File: config.mk
export PLATFORM = ihp-sg13g2
export DESIGN_NAME = banked_psr_flat
export DESIGN_NICKNAME = d
export VERILOG_FILES = /design/src/rtl/banked_psr_if.sv /design/src/rtl/banked_psr.sv /design/src/flat_wrapper.sv
export SDC_FILE = /design/constraint.sdc
export NUM_CORES = 1
export LEC_CHECK = 0
export ABC_AREA = 1
export ABC_CLOCK_PERIOD_IN_PS = 1000
export BUFFER_PORTS_ARGS = -buffer_cell sg13g2_buf_2
export CORE_ASPECT_RATIO = 0.7
export CORE_MARGIN = 20
export CORE_UTILIZATION = 40
export DETAILED_ROUTE_END_ITERATION = 7
export PLACE_DENSITY = 0.72
export SLEW_MARGIN = 10
export SYNTH_ARGS = -nofsm -noshare
export SYNTH_HDL_FRONTEND = slang
export SYNTH_SLANG_ARGS = --single-unit
File: constraint.sdc
create_clock -name clk -period 1 [get_ports clk]
set_clock_uncertainty 0.1 [all_clocks]
set_input_delay 0.15 -clock clk [delete_from_list [all_inputs] [get_ports clk]]
set_output_delay 0.15 -clock clk [all_outputs]
set_load 0.01 [all_outputs]
File: src/rtl/banked_psr_if.sv
// banked_psr_if: control and data bundle for the banked PSR.
// The master drives the write, save and restore controls. The slave returns q, sq, valid and err.
interface banked_psr_if #(
  parameter int unsigned WIDTH = 8,
  parameter int unsigned WORD  = 4,
  parameter int unsigned BANKS = 4
);
  localparam int unsigned FULLW = WIDTH * WORD;
  localparam int unsigned SELW  = (BANKS > 1) ? $clog2(BANKS) : 1;

  logic             we;
  logic [WORD-1:0]  be;
  logic [FULLW-1:0] d;
  logic             save;
  logic             restore;
  logic [SELW-1:0]  sel;
  logic [FULLW-1:0] q;
  logic [FULLW-1:0] sq;
  logic [BANKS-1:0] valid;
  logic             err;

  modport master (
    output we, be, d, save, restore, sel,
    input  q, sq, valid, err
  );

  modport slave (
    input  we, be, d, save, restore, sel,
    output q, sq, valid, err
  );
endinterface

File: src/rtl/banked_psr.sv
// banked_psr: a byte-lane writable status register with BANKS saved copies.
// Storage is big-endian: packed index 0 holds lane WORD-1, so the flat vector lines up with the port bits.
// Define BANKED_PSR_SWAP_EN to make a same-cycle save+restore swap the register with the bank.
// Without BANKED_PSR_SWAP_EN, the restore takes priority and the save is ignored.
module banked_psr #(
  parameter int unsigned WIDTH = 8,
  parameter int unsigned WORD  = 4,
  parameter int unsigned BANKS = 4
) (
  input logic        clk,
  input logic        rst_n,
  banked_psr_if.slave bus
);
  localparam int unsigned FULLW = WIDTH * WORD;
  localparam int unsigned SELW  = (BANKS > 1) ? $clog2(BANKS) : 1;

  typedef logic [0:WORD-1][WIDTH-1:0] word_t;

  word_t            cur_r;
  word_t            cur_nxt;
  word_t            bank_r [BANKS];
  logic [BANKS-1:0] valid_r;
  logic [FULLW-1:0] q_r;
  logic [FULLW-1:0] sq_r;
  logic             err_r;

  logic sel_ok;
  logic sel_valid;
  logic do_write;
  logic do_save;
  logic do_load;
  logic set_valid;
  logic clr_valid;
  logic err_nxt;

  // Decode save/restore/write priority and legality for this cycle
  always_comb begin
    sel_ok    = (32'(bus.sel) < BANKS);
    sel_valid = sel_ok && valid_r[bus.sel];
    do_write  = 1'b0;
    do_save   = 1'b0;
    do_load   = 1'b0;
    set_valid = 1'b0;
    clr_valid = 1'b0;
    err_nxt   = 1'b0;
    if (bus.restore) begin
      if (!sel_ok) begin
        err_nxt = 1'b1;
      end else if (sel_valid) begin
        do_load = 1'b1;
`ifdef BANKED_PSR_SWAP_EN
        if (bus.save) begin
          do_save = 1'b1;
        end else begin
          clr_valid = 1'b1;
        end
`else
        clr_valid = 1'b1;
`endif
      end else begin
`ifdef BANKED_PSR_SWAP_EN
        // An empty bank degrades to a plain save, including the same-cycle write
        if (bus.save) begin
          do_save   = 1'b1;
          set_valid = 1'b1;
          do_write  = bus.we;
        end else begin
          err_nxt = 1'b1;
        end
`else
        err_nxt = 1'b1;
`endif
      end
    end else if (bus.save) begin
      if (sel_ok) begin
        do_save   = 1'b1;
        set_valid = 1'b1;
        do_write  = bus.we;
      end else begin
        err_nxt = 1'b1;
      end
    end else begin
      do_write = bus.we;
    end
  end

  // Next value of the current register: a restore load, or a byte-lane merge of d
  always_comb begin
    cur_nxt = cur_r;
    if (do_load) begin
      cur_nxt = bank_r[bus.sel];
    end else if (do_write) begin
      for (int i = 0; i < int'(WORD); i++) begin
        if (bus.be[i]) begin
          cur_nxt[int'(WORD) - 1 - i] = bus.d[i*WIDTH +: WIDTH];
        end
      end
    end
  end

  // Current register, valid flags and registered outputs
  always_ff @(posedge clk or negedge rst_n) begin
    if (!rst_n) begin
      cur_r   <= '0;
      valid_r <= '0;
      q_r     <= '0;
      sq_r    <= '0;
      err_r   <= 1'b0;
    end else begin
      cur_r <= cur_nxt;
      if (set_valid) begin
        valid_r[bus.sel] <= 1'b1;
      end else if (clr_valid) begin
        valid_r[bus.sel] <= 1'b0;
      end
      q_r   <= cur_r;
      sq_r  <= sel_ok ? bank_r[bus.sel] : '0;
      err_r <= err_nxt;
    end
  end

  // Saved-copy banks capture the pre-edge current value
  always_ff @(posedge clk or negedge rst_n) begin
    if (!rst_n) begin
      for (int b = 0; b < int'(BANKS); b++) begin
        bank_r[b] <= '0;
      end
    end else if (do_save) begin
      bank_r[bus.sel] <= cur_r;
    end
  end

  assign bus.q     = q_r;
  assign bus.sq    = sq_r;
  assign bus.valid = valid_r;
  assign bus.err   = err_r;

endmodule
File: src/flat_wrapper.sv
// flat-port wrapper written by rule: the top's interface ports become plain ports
module banked_psr_flat 
#(
  parameter int unsigned WIDTH = 8,
  parameter int unsigned WORD  = 4,
  parameter int unsigned BANKS = 4
)
  (clk, rst_n, bus_we, bus_be, bus_d, bus_save, bus_restore, bus_sel, bus_q, bus_sq, bus_valid, bus_err);
  banked_psr_if #(.WIDTH(WIDTH), .WORD(WORD), .BANKS(BANKS)) bus_i ();
  input logic clk;
  input logic rst_n;
  input wire logic [$bits(bus_i.we)-1:0] bus_we;
  input wire logic [$bits(bus_i.be)-1:0] bus_be;
  input wire logic [$bits(bus_i.d)-1:0] bus_d;
  input wire logic [$bits(bus_i.save)-1:0] bus_save;
  input wire logic [$bits(bus_i.restore)-1:0] bus_restore;
  input wire logic [$bits(bus_i.sel)-1:0] bus_sel;
  output wire logic [$bits(bus_i.q)-1:0] bus_q;
  output wire logic [$bits(bus_i.sq)-1:0] bus_sq;
  output wire logic [$bits(bus_i.valid)-1:0] bus_valid;
  output wire logic [$bits(bus_i.err)-1:0] bus_err;
  assign bus_i.we = bus_we;
  assign bus_i.be = bus_be;
  assign bus_i.d = bus_d;
  assign bus_i.save = bus_save;
  assign bus_i.restore = bus_restore;
  assign bus_i.sel = bus_sel;
  assign bus_q = bus_i.q;
  assign bus_sq = bus_i.sq;
  assign bus_valid = bus_i.valid;
  assign bus_err = bus_i.err;
  banked_psr #(.WIDTH(WIDTH), .WORD(WORD), .BANKS(BANKS)) u_core (.clk(clk), .rst_n(rst_n), .bus(bus_i));
endmodule
; Word level (Yosys, flattened, before mapping)
; Cells that the tools add are included.
[op_classes]
reduce_logical = 12
order_cmp = 4
muxes = 25
bitwise = 4
[op_table]
columns = operator, count
row1 = two-way mux 32 bit, 5
row2 = bitwise mux 128 bit, 1
row3 = binary-select mux 32 bit (select 2 bit), 1
row4 = demux 32 bit (select 2 bit), 1
row5 = two-way mux 8 bit, 4
row6 = nonzero test 2 bit, 6
row7 = two-way mux 1 bit, 9
row8 = two-way mux 4 bit, 2
row9 = AND reduction 2 bit, 4
row10 = AND 4 bit, 1
row11 = NOT 4 bit, 1
row12 = bitwise OR 4 bit, 1
row13 = >= comparator 3 bit (second input constant), 1
row14 = < comparator 2 x 3 -> 1 bit (second input constant), 1
row15 = < comparator 3 x 1 -> 1 bit (second input constant), 1
row16 = NOT 2 -> 3 bit, 1
row17 = binary-select mux 1 bit (select 2 bit), 1
row18 = demux 1 bit (select 2 bit), 1
row19 = >= comparator 2 x 1 -> 1 bit (second input constant), 1
row20 = logical AND 1 bit, 2
[word_totals]
reg_bits = 229
word_cells = 69
output_inout_bits = 69
inputBits = 43

; Logic depth before layout (Yosys ltp)
[logic_depth]
word_depth = 8
mapped_depth = 10

; Worst setup path before layout
; OpenSTA, ideal clock, no wires.
[synth_path]
path_type = input-to-reg
start = input bus_restore
end = register u_core.cur_r[16] (netlist bit)
n_path_buf = 1
arrival_time_ps = 731
setup_slack_ps = 52
setup_time_ps = 118
stages = 8
cell_sequence = buf_8 -> nor2_2 -> nand2_2 -> inv_8 -> nor2_2 -> a21oi_2 -> nand2_1 -> nor2b_1
[synth_between]
elab_chain_len = 3
elab_cells_between_ends = 6
[synth_rtl]
columns = element, line
row1 = from (decl), flat_wrapper.sv:16  ; input wire logic [$bits(bus_i.restore)-1:0] bus_restore;
row2 = two-way mux 1 bit, banked_psr.sv:46  ; if (bus.restore) begin
row3 = nonzero test 2 bit (no line), n/a
row4 = AND reduction 2 bit (no line), n/a
row5 = to (signal assigned), banked_psr.sv:110  ; cur_r <= cur_nxt;
row6 = to (decl), banked_psr.sv:19  ; word_t cur_r;
; Parallel ways exist; a longest one is shown, timed or not.
; A chain may end at the register's enable or synchronous reset.

; Worst setup path after layout
[layout_path]
start = register u_core.valid_r[0] (netlist: u_core.bus.valid[0])
end = register u_core.cur_r[9] (netlist bit)
[layout_between]
elab_chain_len = 6
elab_cells_between_ends = 8
[layout_rtl]
columns = element, line
row1 = from (decl), banked_psr.sv:22  ; logic [BANKS-1:0] valid_r;
row2 = from (signal assigned), banked_psr.sv:105  ; valid_r <= '0;
row3 = "from (signal, indexed assignment)", banked_psr.sv:112  ; valid_r[bus.sel] <= 1'b1;
row4 = "from (signal, indexed assignment)", banked_psr.sv:114  ; valid_r[bus.sel] <= 1'b0;
row5 = binary-select mux 1 bit (select 2 bit) (*), banked_psr.sv:39  ; sel_valid = sel_ok && valid_r[bus.sel];
row6 = two-way mux 1 bit (not written as such) (*), banked_psr.sv:39
row7 = two-way mux 1 bit (*), banked_psr.sv:49  ; end else if (sel_valid) begin
row8 = two-way mux 1 bit (*), banked_psr.sv:46
row9 = nonzero test 2 bit (no line), n/a
row10 = AND reduction 2 bit (no line), n/a
; Every way passes the cells marked *; elsewhere a longest branch is shown, timed or not. The select of a mux whose other input is x is not followed.

==> results.cfg <==
[status]
run_status = finished, violations left
violations = negative setup slack

[pwr]
power.leakage_nw = 1420
pwr_density_cell_nw_per_um2 = 1290
ir_worst_vdd_mv = 20.0

[clock_network]
ctsLongestPathBuffers = 3
cts_root_buffer = buf_8
cts_sinks = 229
cts_tree = done
clock_latency_ns = 0.29
cts_made_buffers = 38
cts.clk_slew.worst_paths_ns = 0.02
htreeDepth = 3

[timing]
tightest_slew_ns = 0.241
drv_fanout = 0
rsz0062_at_grt = yes
holdWs_ns = 0.0174
drv_slew = 0
period_share_pct = 106
max_slew_margin_pct = 90.4
fmax_mhz = 947
hold_viol_final = 0
layout_setup_ws_ns = -0.0558
period_minus_slack_ns = 1.06
setup_viol = 31

[logic_synthesis]
ys_seq_elements = 229
ys_types = 23
yosysWarningCount = 1
synthCells = 924
yosysSeqAreaShare_pct = 65.1
yosysTopAreaCell = dfrbpq_1
yosysTopAreaCellShare_pct = 65.1
avgSynthCellArea_um2 = 18.6
syn_nets = 967
syn_area_um2 = 17200
synth_area_leaders = dfrbpq_1 (65%), nand2_1 (10%), o21ai_1 (8.6%)

[die]
rows = 45
die_h_um = 214
fp.dieW_um = 288
start_util_pct = 40.9
taps = 0
ioPinCount = 112
die_area_um2 = 61500
fp.coreArea_um2 = 42100

[global_route]
grt_pass1_wl_mm = 54.2
grt_pass1_vias = 7903
antenna_found_initial = 0
overflow = 0
grtUsageTotal_pct = 7.41
grt_max_degree = 9

[route]
vias_per_cell = 6.04
post_drt_wl_per_cell_um = 28.0
antenna_left = 0
drt-pass1-iter-count = 4
totalWireLength_mm = 35.2
route.detailed.drc = 0
dr_total_vias = 7580
drtIter0Drc = 364

[placed_design]
dp_hpwl_mm = 26.2
place_congestion = 0.525
pre_cts_slack_ns = -0.258
port-buffer-count = 111

[critical_path]
worst_setup_path_end_kind = flip-flop
crit_type = flip-flop to flip-flop
critPathLaunch = u_core.bus.valid[0]
rrSetupSlack_ns = -0.06
critical_path_required_ns = 1.05
r2r_start = u_core.bus.valid[0]
ff2ff_path_depth = 9
worstReg2RegEnd = u_core.cur_r[9]
crit_arrival_ns = 1.11
startpoint_type = flip-flop
worstPathMaxFanout = 8
critPathCapture = u_core.cur_r[9]

[worst_hold_path]
min_path_type = input port to flip-flop
hold_path_startpoint = bus_d[14]

[flow_run]
drv_cap = 0

[cells_and_area]
area_delta_synth_final_pct = 30.0
final_util_pct = 53.1
finalNetCount = 1297
drive_gt1_share_pct = 26.1
fill_cells = 2255
antenna_cells = 0
-- registers in the layout, indices dropped and copies added, names as in the netlist --
| name | cells |
|---|---|
| u_core.bus.q | 32 |
| u_core.bus.valid | 4 |
| u_core.bus.err | 1 |
| u_core.bank_r | 128 |
| u_core.bus.sq | 32 |
| u_core.cur_r | 32 |
-- report_power, final --
part / internal, mW / switching, mW
Sequential: 16.1 / 0.825
Combinational: 1.78 / 2.19
Clock: 5.37 / 2.69
-- cell type report --
cell class | count | area, µm² | area share [%]
sequential | 229 | 11200 | 50.1
multi-input combinational | 584 | 5020 | 22.4
inverter | 52 | 314 | 1.40
clock buffer | 42 | 1690 | 7.54
timing repair buffer | 349 | 4140 | 18.5
-- routing by layer --
| metal | share of wire (%) | vias to the layer above | global-route usage (%) | routed length [µm] |
|---|---|---|---|---|
| Metal4 | 1.9 | 0 | 0.0857 | 686 |
| Metal2 | 51 | 3531 | 17.5 | 18100 |
| Metal3 | 47 | 140 | 12.6 | 16400 |
| Metal5 | 0 | - | 0 | 0 |
| Metal1 | - | 3909 | - | - |
-- cell usage in the layout (no fill, tap or decap), types with 2 or more instances in the layout --
cell type	instances
o21ai_1	163
dfrbpq_1	225
nor3_1	8
buf_4	36
buf_16	38
a21oi_1	4
nor2_1	30
nor3_2	3
nor2b_2	3
nand2b_1	11
nand2_1	224
inv_2	4
nand3_1	51
a21oi_2	3
nand2_2	28
dlygate4sd3_1	22
inv_1	45
inv_4	2
dfrbpq_2	4
a22oi_1	38
nor2b_1	7
nor2_2	10
buf_1	99
buf_8	50
buf_2	146
-- repair_timing --
item / CTS / global route
endpoints found under the hold margin: 22 / 0
gates resized for setup: 30 / 16
endpoints found under the setup margin: 28 / 36
setup buffers: 11 / 5
pin swaps: 6 / 14
hold buffers: 22 / 0
-- through the flow --
step / setup TNS [ns] / total power, mW / area (µm²) / instances
final: -1.09 / 28.9 / 22400 / 1256
after global routing: -3.08 / 29.9 / 22400 / 1256
after CTS: -0.886 / 28.9 / 22300 / 1256
after detailed placement: -26.91 / 20.7 / 20000 / 1181
after global placement: -21.70 / 20.5 / 20000 / 1180
after floorplan: 0 / 18.7 / 17200 / 924
-- kinds of logic (layout without fill, tap and decap cells) --
| kind of cell | count (synthesis) | count (layout) | share of synthesized area, % |
|---|---|---|---|
| AOI/OAI and AO/OA | 208 | 208 | 11.4 |
| buffers and inverters | 111 | 443 | 6.42 |
| DFF | 229 | 229 | 65.1 |
| and+or+nand+nor | 376 | 376 | 17.0 |
-- Yosys cell counts, drive strengths merged --
cell / instances
inv: 52
nor3: 11
dfrbpq: 229
nor2: 40
a21oi: 7
nand2b: 11
nand3: 51
nand2: 252
nor2b: 10
and2: 1
a22oi: 38
o21ai: 163
buf: 59
-- worst min-delay path by stage --
stage                     cells after the start               end
after floorplan                               0  u_core.bus.q[12]
after CTS                                     3  u_core.cur_r[14]
after detailed placement                      0  u_core.bus.q[31]
after global routing                          3  u_core.cur_r[14]
after global placement                        0  u_core.bus.q[13]
final                                         3  u_core.cur_r[14]
-- worst max-delay path, stage by stage (launching register included) --
cell and delay, ns:
dfrbpq_2 0.21, buf_2 0.09, nand2_2 0.05, nand2_2 0.04, nor2_2 0.03, nor2_2 0.10, buf_8 0.13, buf_16 0.08
nand2_2 0.04, o21ai_1 0.04
(Power assumes the default switching activity.)
